$ cat config.mk
export PLATFORM = asap7
export DESIGN_NAME = serial_adder_ctrl
export DESIGN_NICKNAME = d
export VERILOG_FILES = /design/src/rtl/serial_adder_ctrl.sv
export SDC_FILE = /design/constraint.sdc
export NUM_CORES = 1
export LEC_CHECK = 0
export BUFFER_PORTS_ARGS = -buffer_cell BUFx2_ASAP7_75t_R
export CORE_MARGIN = 1.2
export CORE_UTILIZATION = 40
export CORNER = WC
export DETAILED_ROUTE_END_ITERATION = 16
export GPL_TIMING_DRIVEN = 1
export HOLD_SLACK_MARGIN = 2.0
export PLACE_DENSITY_LB_ADDON = 0.3
export SLEW_MARGIN = 5
export SYNTH_ARGS = -nofsm -noshare
export SYNTH_HDL_FRONTEND = slang
export SYNTH_SLANG_ARGS = --single-unit
$ cat constraint.sdc
# times in ps, capacitances in fF
create_clock -name clk -period 600 [get_ports clk]
set_clock_uncertainty 5 [all_clocks]
set_input_delay 60 -clock clk [delete_from_list [all_inputs] [get_ports clk]]
set_output_delay 60 -clock clk [all_outputs]
set_load 1 [all_outputs]
$ cat src/rtl/serial_adder_ctrl.sv
// serial_adder_ctrl: bit-serial adder sequencer for the single-bit full_adder
// cell. It latches two WIDTH-bit operands and a carry-in, feeds one bit pair
// plus the stored carry to the cell each cycle (LSB first), and gathers the
// returned sum and carry bits into a WIDTH-bit result and a carry-out.
module serial_adder_ctrl #(
  parameter int WIDTH = 8
) (
  input  logic             clk,
  input  logic             rst_n,
  input  logic             start,
  input  logic [WIDTH-1:0] a_in,
  input  logic [WIDTH-1:0] b_in,
  input  logic             cin,
  output logic             fa_a,
  output logic             fa_b,
  output logic             fa_c,
  input  logic             fa_sum,
  input  logic             fa_carry,
  output logic             busy,
  output logic             done,
  output logic [WIDTH-1:0] sum_out,
  output logic             cout
);

  localparam int CNT_W = (WIDTH > 1) ? $clog2(WIDTH) : 1;
  localparam logic [CNT_W-1:0] LAST_BIT = CNT_W'(WIDTH - 1);

  typedef enum logic [1:0] {
    S_IDLE = 2'd0,
    S_RUN  = 2'd1,
    S_DONE = 2'd2
  } state_t;

  state_t           r_state;
  state_t           w_next;
  logic             w_accept;
  logic             w_last;

  logic [WIDTH-1:0] r_a_sh;
  logic [WIDTH-1:0] r_b_sh;
  // Holds the WIDTH-1 lower sum bits; the last bit arrives straight from the
  // cell on the final edge, so it never needs a register slot of its own.
  logic [WIDTH-2:0] r_sum_sh;
  logic             r_carry;
  logic [CNT_W-1:0] r_cnt;
  logic [WIDTH-1:0] r_sum_out;
  logic             r_cout;
  logic [WIDTH-1:0] w_sum_next;

  // Newest sum bit enters at the MSB; on the final edge this is the result.
  assign w_sum_next = {fa_sum, r_sum_sh};

  // State register with synchronous active-low reset.
  // NOTE: sequential state uses non-blocking (<=) so every flop samples
  // pre-edge values regardless of process evaluation order.
  always_ff @(posedge clk) begin
    if (!rst_n) r_state <= S_IDLE;
    else        r_state <= w_next;
  end

  // Next-state decode plus the state-derived outputs.
  // NOTE: every signal gets a default before the case so no path leaves one
  // unassigned, which would otherwise infer a latch.
  always_comb begin
    w_next   = r_state;
    w_accept = 1'b0;
    w_last   = 1'b0;
    busy     = 1'b0;
    done     = 1'b0;
    fa_a     = 1'b0;
    fa_b     = 1'b0;
    fa_c     = 1'b0;
    case (r_state)
      S_IDLE: begin
        if (start) begin
          w_accept = 1'b1;
          w_next   = S_RUN;
        end
      end
      S_RUN: begin
        busy = 1'b1;
        fa_a = r_a_sh[0];
        fa_b = r_b_sh[0];
        fa_c = r_carry;
        if (r_cnt == LAST_BIT) begin
          w_last = 1'b1;
          w_next = S_DONE;
        end
      end
      S_DONE: begin
        busy   = 1'b1;
        done   = 1'b1;
        w_next = S_IDLE;
      end
      default: w_next = S_IDLE;
    endcase
  end

  // Operand/sum shifting, carry and bit counter; result latched on last bit.
  always_ff @(posedge clk) begin
    if (!rst_n) begin
      r_a_sh    <= '0;
      r_b_sh    <= '0;
      r_sum_sh  <= '0;
      r_carry   <= 1'b0;
      r_cnt     <= '0;
      r_sum_out <= '0;
      r_cout    <= 1'b0;
    end else if (w_accept) begin
      r_a_sh   <= a_in;
      r_b_sh   <= b_in;
      r_sum_sh <= '0;
      r_carry  <= cin;
      r_cnt    <= '0;
    end else if (r_state == S_RUN) begin
      r_a_sh   <= {1'b0, r_a_sh[WIDTH-1:1]};
      r_b_sh   <= {1'b0, r_b_sh[WIDTH-1:1]};
      r_sum_sh <= w_sum_next[WIDTH-1:1];
      r_carry  <= fa_carry;
      r_cnt    <= r_cnt + CNT_W'(1);
      if (w_last) begin
        r_sum_out <= w_sum_next;
        r_cout    <= fa_carry;
      end
    end
  end

  assign sum_out = r_sum_out;
  assign cout    = r_cout;

endmodule

After elaboration in Yosys (flattened, before gate mapping)
Index checks and enable logic that the tools add are counted.

Register bits: 38. Input bits: 22. Output and inout port bits: 14. Logic and storage cells: 40.

Add/subtract/negate cells: 1. Equality and inequality tests: 5. Multiplexer cells: 18. Bitwise operators: 2. Reduce and logical (&&, ||, !) cells: 6.

Operators with widths (number): $mux W8 (4); $mux W1 (11); $mux W2 (2); $ne A2 B2 Y1 const B (2); $pmux W2 S2 (1); $reduce_or A2 Y1 (2); $add A3 B1 Y3 const B (1); $eq A3 B3 Y1 const B (1); $reduce_and A3 Y1 (1); $eq A2 B1 Y1 const B (1); $eq A2 B2 Y1 const B (1); $logic_not A2 Y1 (1); $not A1 Y1 (2); $reduce_and A2 Y1 (1); $reduce_bool A2 Y1 (1).

Depth between registers and ports, before layout
Gate-level depths: netlist (run 1).

Depth in word-level cells: 4. Depth in mapped cells: 6. Depth with buffers taken out: 4.

Least setup slack after synthesis (run 1)
OpenSTA, ideal clock, no wires.

Kind: reg-to-reg. From: reg r_cnt[0]. To: reg r_sum_out[4], in the netlist sum_out[4]. Library setup time: 26.8 ps. Arrival: 337.6 ps. Required time: 568.2 ps. Slack: 230.6 ps. Cell stages (with the launch flop): 7. Path buffers: 2. Period minus slack after synthesis: 369.4 ps. Path through: DFFHQNx1 > OR3x1 > OR3x1 > BUFx6f > NAND2x1 > OA211x2 > BUFx6f.

Longest elaborated chain between the ends: 4.

RTL lines: from (decl) (RTL line 45) `logic [CNT_W-1:0] r_cnt;`; from (signal assigned) (RTL line 120) `r_cnt <= r_cnt + CNT_W'(1);`; $eq A3 B3 Y1 (RTL line 85) `if (r_cnt == LAST_BIT) begin`; $mux W1 (RTL line 85); $mux W1 (RTL line 73) `case (r_state)`; $reduce_and A3 Y1 (no line); to (signal assigned) (RTL line 122) `r_sum_out <= w_sum_next;`; to (decl) (RTL line 46) `logic [WIDTH-1:0] r_sum_out;`.

No other way between the ends. A chain may end at the register's enable or synchronous reset.

Worst setup path in the final report (run 1)
From: reg r_state[1]. To: out fa_c.

Longest elaborated chain between the ends: 2.

RTL lines: from (decl) (RTL line 34) `state_t r_state;`; from (signal assigned) (RTL line 58) `else r_state <= w_next;`; $eq A2 B1 Y1 (RTL line 73); $mux W1 (RTL line 73); to (decl) (RTL line 16) `output logic fa_c,`.

No other way between the ends.

==> summary.txt, run 1 <==
Power and ir drop
  • Total power per unit cell area: 3880 nW/um^2
  • Flop pwr share: 58.7%
  • Sw Pwr: 0.0000296 W
  • Clock network fraction of total power: 25.3%
  • Pint: 0.0000820 W
  • Pwr Total: 0.000112 W
  • Leak pwr: 334 nW
  • Comb power frac: 16.0%
  • Switching share of power: 26.5%
  • Max rail drop VDD: 0.000868 V

Timing
  • Worst slew pin tran: 211 ps
  • Post-route setup TNS: 0 ps
  • RSZ-0062 raised after global routing: false
  • Hold Fails Final Rpt: 0
  • Crit share post-route: 79.0%
  • Final setup viols: 0
  • Final worst slack: 126 ps
  • Relative slew slack: 34.1%
  • Fmax: 2.11 GHz
  • Tmin final: 474 ps
  • Final hold slack: 9.73 ps
  • Fin. max-slew vios: 0

Logic synthesis
  • Yosys reg bits: 38
  • Most area-consuming cells after synthesis: DFFHQNx1 (41%), NAND2x1 (12%), BUFx2 (7.5%)
  • Synth Cell Area: 27.2 um^2
  • YS warnings: 1
  • Post-Syn Instances: 216
  • Synth unique cells: 23
  • Seq/Total Area, Yosys: 40.7%
  • Ys async rst share: 0%
  • Avg Synthesized Cell Area: 0.126 um^2
  • Synth area leader: DFFHQNx1
  • Synth top area share: 40.7%
  • Ys flop type: DFFHQNx1
  • Synthesized Nets: 238

Placed design
  • Pre-CTS WS: 168 ps
  • Final GP Congestion: 0.503
  • Detail Placement HPWL: 294 um
  • Port Buffer Count: 35
  • DP Area: 28.2 um^2

Critical path
  • Endpoint class of the critical path: output port
  • Worst r2r src: r_state[1]$_SDFFE_PN0P_
  • CP Launch Point: r_state[1]$_SDFFE_PN0P_
  • Critical Path RT: 535 ps
  • Crit path launch type: register
  • Setup CP Type: register to output port
  • Worst EP arrival: 409 ps
  • Crit-path max FO: 13

Finish
  • Final instance area: 28.9 um^2
  • # nets final: 243
  • Storage cell area: 11.1 um^2
  • Area grow syn2layout: 5.94%
  • Area occupied by multi-input gates: 11.9 um^2
  • Share of cells above drive strength 1: 40.1%
  • Number of diodes: 0
  • Fill cells: 356

Drt
  • Total number of vias: 1,701
  • Routed Antenna Nets: 0
  • Drt drc: 0
  • Routed len/inst: 1.51 um
  • Post-Route WL: 426 um
  • M4 routed WL: 49 um
  • Wire length on M3: 179 um
  • Initial detailed-routing violation count: 76
  • Top routing layer used: M5
  • Vias per cell: 6.03
  • M2 WL: 179 um
  • Drt first pass iters: 2

Clock tree
  • H-tree depth: 2
  • Deepest clock path buffer count: 2
  • Post-CTS Setup Bufs: 0
  • Clk sinks: 38
  • Worst skew pair latency: 78 ps
  • Hold Buf Count CTS: 0
  • Worst-path clk slew: 54 ps
  • Cts bufs inserted: 5
  • Post-cts resize count: 0
  • CTS tree: built
  • Clk root buf: BUFx2

GRT
  • First-pass GRT wire length: 717 um
  • Largest net degree at the start of global routing: 28
  • GR Util All Layers: 4.88%
  • GR Overflow Total: 0
  • Vias in the first global route: 1,642

Job
  • Max-Cap Viols: 0

Floorplan
  • Die ar.: 113 um^2
  • Die height: 10.7 um
  • Initial Util: 41.0%
  • Die Wd: 10.7 um
  • Core area: 66.5 um^2
  • Rows: 30
  • Boundary pin count: 36

Min path
  • Worst min-delay path class: input pin to register
  • Hold_sp: a_in[7]

Run status
  • Status: finished clean
power by group through the flow:
stage | sequential, W | combinational [W] | clock (W)
6_report | 0.0000658 | 0.0000179 | 0.0000284
5_1_grt | 0.0000661 | 0.0000191 | 0.0000307
4_1_cts | 0.0000658 | 0.0000179 | 0.0000289
3_5_place_dp | 0.0000683 | 0.0000178 | 0
3_3_place_gp | 0.0000683 | 0.0000178 | 0
2_1_floorplan | 0.0000681 | 0.0000172 | 0
layout by cell type, fill, tap and decap left out, drive strengths merged:
cell	instances
BUF	44
OR3	4
OA21	4
AND3	5
NAND2	36
OA211	16
AOI21	2
AND2	17
AO32	15
DFFHQN	38
OR2	3
INV	20
OR4	1
NOR3	1
OAI21	1
XNOR2	1
AO21	7
NOR2	7
registers in the layout, indices dropped and copies added (netlist names):
name	flops
r_cnt	3
r_sum_sh	7
r_state	2
r_a_sh	8
r_b_sh	8
cout	1
r_carry	1
sum_out	8
metrics by stage:
step | util, % | cells
final | 43.4 | 282
after global routing | 43.4 | 282
after CTS | 43.3 | 281
after detailed placement | 42.4 | 273
after global placement | 42.4 | 273
after floorplan | - | 216
cell usage after synthesis, drive strengths merged (2+ instances only):
cell	n
BUF	39
DFFHQN	38
NAND2	36
INV	19
AND2	17
OA211	16
AO32	15
AO21	7
NOR2	7
AND3	5
OA21	4
OR3	4
OR2	3
AOI21	2
kinds of logic (layout without fill, tap and decap cells):
group,count (synthesis),in the layout,synth area share (%)
AOI/OAI and AO/OA,45,45,18.3
DFF,38,38,40.7
xor gates and xnor gates,1,1,0.589
and+or+nand+nor,74,74,24.8
buffers and inverters,58,64,15.6
per-layer routing:
layer | global-route usage [%] | vias to the layer above
M6 | 0 | 0
M1 | - | 702
M7 | 0 | -
M2 | 11.0 | 888
M3 | 8.72 | 92
M5 | 1.67 | 0
M4 | 2.55 | 19
worst max-delay path, stage by stage, from the launching register on:
cell      delay, ps
DFFHQNx1        141
NAND2x1         111
NOR2x1           39
BUFx2            39
final cells by class:
type | count | share of cell area, %
Tap cell | 60 | 6.06
Timing Repair Buffer | 37 | 9.35
Inverter | 19 | 2.93
Clock inverter | 1 | 0.253
Multi-Input combinational cell | 120 | 41.2
Clock buffer | 7 | 1.77
Sequential cell | 38 | 38.4
path summary, 6_finish.rpt:
| path | end | slack (ps) | depth (start not counted) |
|---|---|---|---|
| setup reg to reg | r_sum_sh[6]$_SDFFE_PP0P_ | 161 | 4 |
| hold reg to reg | r_a_sh[7]$_SDFFE_PN0P_ | 95 | 2 |
| setup / recovery | fa_c | 126 | 3 |
| hold / removal | r_a_sh[7]$_SDFFE_PN0P_ | 10 | 3 |
Power figures use the tool's default switching activity.
==> run 2, diff against run 1 <==
- clock period: 600 -> 443 ps (I/O delays scaled with it)
==> run 2 against run 1 <==
Against the previous run:
- die area unchanged
- sequential power up 35%
- via count down 1.3%
- count of clock-buffer cells in the layout down 1
- first-iteration DRC count down 6.6%
- cell count up 3.9%
- register-to-register slack worse by 130 ps
- core utilization up 1.3 points
- combinational power up 44%
==> summary.txt, run 2 (synthesis results as in run 1) <==
Timing
  • Worst slew pin tran: 159 ps (-51.5 ps)
  • Hold Fails Final Rpt: 0 (unchanged)
  • RSZ-0062 raised after global routing: false
  • Fin. max-slew vios: 0 (unchanged)
  • Tmin final: 414 ps
  • Post-route setup TNS: 0 ps (unchanged)
  • Crit share post-route: 93.5%
  • Fmax: 2.42 GHz
  • Final setup viols: 0 (unchanged)
  • Relative slew slack: 50.2% (+16 points)

Placed design
  • Port Buffer Count: 35 (unchanged)
  • Detail Placement HPWL: 304 um (+3.3%)
  • Final GP Congestion: 0.499 (-0.89%)

GRT
  • GR Overflow Total: 0 (unchanged)
  • GR Util All Layers: 4.72% (-0.16 points)
  • Vias in the first global route: 1,653 (+0.67%)
  • Largest net degree at the start of global routing: 27 (-3.6%)
  • First-pass GRT wire length: 685 um (-4.5%)

Floorplan
  • Die Wd: 10.7 um (unchanged)
  • Rows: 30 (unchanged)
  • Die height: 10.7 um (unchanged)
  • Boundary pin count: 36 (unchanged)
  • Die ar.: 113 um^2 (unchanged)
  • Initial Util: 41.0% (unchanged)
  • Core area: 66.5 um^2 (unchanged)

Drt
  • Drt first pass iters: 4 (+2)
  • Vias per cell: 5.73 (-5.0%)
  • Drt drc: 0 (unchanged)
  • Routed Antenna Nets: 0 (unchanged)
  • Post-Route WL: 422 um (-0.94%)
  • Total number of vias: 1,679 (-1.3%)
  • Initial detailed-routing violation count: 71 (-6.6%)
  • Routed len/inst: 1.44 um (-4.7%)

Power and ir drop
  • Max rail drop VDD: 0.00132 V (+53%)
  • Total power per unit cell area: 5210 nW/um^2 (+34%)
  • Pwr Total: 0.000155 W (+38%)
  • Leak pwr: 349 nW (+4.8%)

Critical path
  • Endpoint class of the critical path: output port
  • Crit path launch type: register
  • Worst EP arrival: 365 ps (-44 ps)
  • Flop2flop setup slack: 35 ps (-127 ps)
  • Crit-path max FO: 23 (+10)
  • Setup CP Type: register to output port
  • Critical Path RT: 394 ps (-141 ps)

Clock tree
  • Clk sinks: 38 (unchanged)
  • CTS tree: built
  • Cts bufs inserted: 5 (unchanged)
  • Worst-path clk slew: 54 ps (about the same)
  • Deepest clock path buffer count: 2 (unchanged)
  • Clk root buf: BUFx2
  • Worst skew pair latency: 80 ps (+2 ps)
  • H-tree depth: 2 (unchanged)

Job
  • Max-Cap Viols: 0 (unchanged)

Finish
  • Number of diodes: 0 (unchanged)
  • Commonest non-fill, non-tap cell in the layout: BUFx2
  • Fill cells: 353 (-0.84%)
  • Area grow syn2layout: 9.16%
  • Most frequent cells in the layout: BUFx2 (52), DFFHQNx1 (37), NAND2x1 (36), INVx1 (18)
  • # nets final: 254 (+4.5%)
  • Share of cells above drive strength 1: 43.3% (+3.3 points)

Min path
  • Worst min-delay path class: input pin to register

Run status
  • Status: finished clean
-- run 2: layer usage --
layer,vias to the layer above,track usage (%),wire length (um)
M1,724,-,-
M2,861,10.0,172
M3,75,8.72,186
M4,19,2.58,47
M5,0,1.86,16
M6,0,0,0
M7,-,0,0
-- run 2: what timing repair did --
action	4_1_cts	5_1_grt
setup buffers	1	1
endpoints found under the hold margin	3	0
gates resized for setup	1	1
setup endpoints to repair	4	3
hold buffers	5	0
-- run 2: critical path, cell delays in order (launching register included) --
cell and delay [ps]:
DFFHQNx1 95, INVx2 41, AND2x4 69, OR2x2 47, BUFx2 27
-- run 2: final cells by class --
cell class                      count  area (um^2)  share of cell area (%)
Clock buffer                        6        0.481                    1.62
Inverter                           19        0.846                    2.84
Multi-Input combinational cell    120         11.9                    40.0
Sequential cell                    38         11.1                    37.3
Clock inverter                      2        0.146                   0.490
Timing Repair Buffer               48         3.51                    11.8
Tap cell                           60         1.75                    5.89
-- run 2: path summary, 6_finish.rpt --
path                                              start                     end  depth (start not counted)
worst max-delay path            r_state[0]$_SDFFE_PN0P_                    busy                          4
worst min-delay path                            b_in[5]  r_b_sh[5]$_SDFFE_PN0P_                          3
worst max register to register  r_state[1]$_SDFFE_PN0P_  r_a_sh[5]$_SDFFE_PN0P_                          5
worst min register to register   r_b_sh[7]$_SDFFE_PN0P_  r_b_sh[6]$_SDFFE_PN0P_                          2
-- run 2: report_power, final --
part | internal (W) | total [W] | switching (W)
Sequential | 0.0000856 | 0.0000886 | 0.00000294
Clock | 0.0000138 | 0.0000405 | 0.0000267
Combinational | 0.0000133 | 0.0000257 | 0.0000122
Total | 0.000113 | 0.000155 | 0.0000419
-- run 2: stage by stage --
step                std cells  util, %  cell area [um^2]  setup WS, ps  hold slack [ps]
finish                    293     44.7              29.7          29.0             10.0
global route              293     44.7              29.7          8.38             4.35
CTS                       292     44.6              29.6          6.53             8.11
detailed placement        278     43.0              28.6          57.9             84.2
global placement          278     43.0              28.6          60.2             83.2
floorplan                 216        -              27.2          73.6             54.2
==> run 3, diff against run 2 <==
- ABC_AREA: unset -> 1
==> run 3 against run 2 <==
Against the previous run:
- cell count up 22%
- final area increased by 21%
- largest power group unchanged
- worst setup slack got worse by 8.4 ps
- sequential power shrank 3.6%
- non-clock buffer count grew 4
- largest cell class unchanged
- count of clock-buffer cells in the layout is 1 higher
==> summary.txt, run 3 <==
Run status
  • Status: finished clean

Timing
  • Worst slew pin tran: 149 ps (-9.79 ps)
  • Fmax: 2.37 GHz (-2.0%)
  • Final hold slack: 9.59 ps (-0.453 ps)
  • Tmin final: 422 ps (+8.39 ps)
  • Post-route setup TNS: 0 ps (unchanged)
  • Hold Fails Final Rpt: 0 (unchanged)
  • RSZ-0062 raised after global routing: false
  • Final setup viols: 0 (unchanged)
  • Fin. max-slew vios: 0 (unchanged)
  • Crit share post-route: 95.4% (+1.9 points)
  • Relative slew slack: 53.3% (+3.1 points)

Finish
  • Final instance area: 35.9 um^2 (+21%)
  • Area grow syn2layout: 17.2%
  • # nets final: 317 (+25%)
  • Storage cell area: 11.1 um^2 (-0.13%)
  • Commonest non-fill, non-tap cell in the layout: BUFx2
  • Fill cells: 406 (+15%)
  • Number of diodes: 0 (unchanged)
  • Most frequent cells in the layout: BUFx2 (54), INVx1 (47), NAND2x1 (39), DFFHQNx1 (38)
  • Share of cells above drive strength 1: 26.0% (-17 points)
  • Area occupied by multi-input gates: 16.2 um^2 (+37%)

Clock tree
  • Cts bufs inserted: 5 (unchanged)
  • Worst-path clk slew: 55 ps (+2 ps)
  • Worst skew pair latency: 78 ps (about the same)
  • Deepest clock path buffer count: 2 (unchanged)
  • Clk sinks: 38 (unchanged)
  • Clk root buf: BUFx2
  • H-tree depth: 2 (unchanged)
  • CTS tree: built

Power and ir drop
  • Leak pwr: 384 nW (+9.9%)
  • Max rail drop VDD: 0.00155 V (+17%)
  • Total power per unit cell area: 4280 nW/um^2 (-18%)

Drt
  • Drt drc: 0 (unchanged)
  • Routed len/inst: 1.38 um (-4.4%)
  • M2 WL: 208 um (+21%)
  • M4 routed WL: 30 um (-36%)
  • Routed Antenna Nets: 0 (unchanged)
  • Total number of vias: 1,951 (+16%)
  • Vias per cell: 5.45 (-4.9%)
  • Wire length on M3: 238 um (+28%)
  • Initial detailed-routing violation count: 15 (-79%)
  • Drt first pass iters: 2 (-2)
  • Post-Route WL: 493 um (+17%)

Floorplan
  • Rows: 31 (+3.3%)
  • Boundary pin count: 36 (unchanged)
  • Initial Util: 42.0% (+1.1 points)
  • Die ar.: 124 um^2 (+9.5%)
  • Core area: 72.8 um^2 (+9.5%)
  • Die Wd: 11.1 um (+4.6%)
  • Die height: 11.1 um (+4.6%)

GRT
  • Vias in the first global route: 1,930 (+17%)
  • GR Overflow Total: 0 (unchanged)
  • First-pass GRT wire length: 852 um (+24%)
  • Largest net degree at the start of global routing: 20 (-26%)
  • GR Util All Layers: 5.22% (+0.50 points)

Critical path
  • Crit path buffers/inverters: 3 (+1)
  • Cells along the critical path: INVx3 -> NAND2x2 -> BUFx3 -> NOR2x1 -> BUFx2
  • Worst EP arrival: 373 ps (+8 ps)
  • Critical path depth: 5 (+1)
  • Delay-heaviest family, CP: buffers and inverters
  • Critical Path Max Stage Delay: 107 ps (+11 ps)
  • Setup CP Type: register to output port
  • Critical Path RT: 394 ps (about the same)
  • Critical Path Slowest Stage Cell: DFFHQNx1
  • Endpoint class of the critical path: output port
  • Crit-path max FO: 18 (-22%)
  • Crit path launch type: register
  • R2r worst-path depth: 5 (unchanged)

Job
  • Max-Cap Viols: 0 (unchanged)

Placed design
  • Final GP Congestion: 0.520 (+4.1%)
  • Port Buffer Count: 35 (unchanged)
  • DP Area: 34.7 um^2 (+21%)
  • Detail Placement HPWL: 376 um (+24%)

Min path
  • Cells on Worst Hold Path: 4 (+1)
  • Worst min-delay path class: input pin to register

Logic synthesis
  • Ys flop type: DFFHQNx1
  • Synth area leader: DFFHQNx1
  • Avg Synthesized Cell Area: 0.123 um^2 (-2.6%)
  • Yosys reg bits: 38 (unchanged)
  • Count leader, synth: INVx1
  • Synth top area share: 36.2% (-4.5 points)
  • Synth Cell Area: 30.6 um^2 (+12%)
  • Post-Syn Instances: 249 (+15%)
  • YS warnings: 1 (unchanged)
  • Most area-consuming cells after synthesis: DFFHQNx1 (36%), NAND2x1 (11%), AOI21x1 (9.9%)
  • Ys async rst share: 0% (unchanged)
  • Post-synth top cells: INVx1 (48), NAND2x1 (39), DFFHQNx1 (38), NOR2x1 (27), AOI21x1 (26)
  • Synthesized Nets: 271 (+14%)
  • Seq/Total Area, Yosys: 36.2% (-4.5 points)
  • Synth unique cells: 21 (-8.7%)
## run 3: cell types whose count changed in the layout (fill, tap and decap cells not counted), sizes merged, moves of 7 or more
cell	before	now
INV	21	50
AOI21	2	26
OAI21	1	23
NOR2	7	27
OA211	16	0
AO32	15	0
NAND3	0	15
AND2	17	3
AO21	7	0
## run 3: timing repair
item | CTS | global route
hold endpoints to repair | 5 | 0
gates resized for setup | 0 | 2
hold buffers | 5 | 0
setup buffers | 2 | 0
endpoints found under the setup margin | 3 | 2
## run 3: per-stage QoR
step	std cells	utilization (%)	power (W)	worst slack, ps
3_5_place_dp	343	47.6	0.000117	75.3
3_3_place_gp	343	47.6	0.000117	82.8
2_1_floorplan	249	-	0.000112	102
6_report	358	49.3	0.000153	20.6
5_1_grt	358	49.3	0.000159	1.12
4_1_cts	358	49.2	0.000154	5.53
## run 3: final timing paths
kind | end | startpoint | slack [ps]
max | fa_c | r_state[0]$_SDFFE_PN0P_ | 21
min | r_a_sh[7]$_SDFFE_PN0P_ | a_in[7] | 10
max reg2reg | r_cnt[1]$_SDFFE_PP0P_ | r_state[1]$_SDFFE_PN0P_ | 78
min reg2reg | sum_out[1]$_SDFFE_PN0P_ | sum_out[1]$_SDFFE_PN0P_ | 86
## run 3: routing by layer
layer	vias up	track usage (%)	part of all wire, %
M1	855	-	-
M2	1015	10.9	42
M3	61	10.8	48
M4	20	2.18	6.1
M5	0	1.38	3.2
M6	0	0	0
M7	-	0	0
## run 3: layout make-up
| cell class | instances | area share, % |
|---|---|---|
| Multi-Input combinational cell | 149 | 45.3 |
| Sequential cell | 38 | 30.9 |
| Timing Repair Buffer | 52 | 11.0 |
| Inverter | 49 | 6.10 |
| Tap cell | 62 | 5.04 |
| Clock buffer | 7 | 1.42 |
| Clock inverter | 1 | 0.203 |
## run 3: tightest hold or removal path, delay by kind of cell
kind,cells,cell delay [ps]
buffers and inverters,2,50
AND/OR/NAND/NOR,1,13
AO/OA/AOI/OAI,1,15
## run 3: power by group
part           internal (W)  switching (W)
Combinational     0.0000109      0.0000180
Sequential        0.0000831     0.00000225
Clock             0.0000132      0.0000257
Total              0.000107      0.0000459
## run 3: kinds of logic (layout without fill, tap and decap cells)
logic type | Yosys count | in the layout | synth area share [%]
flip-flops | 38 | 38 | 36.2
AND/OR/NAND/NOR | 90 | 90 | 30.4
AO/OA/AOI/OAI | 59 | 59 | 22.5
buffers and inverters | 62 | 109 | 10.9
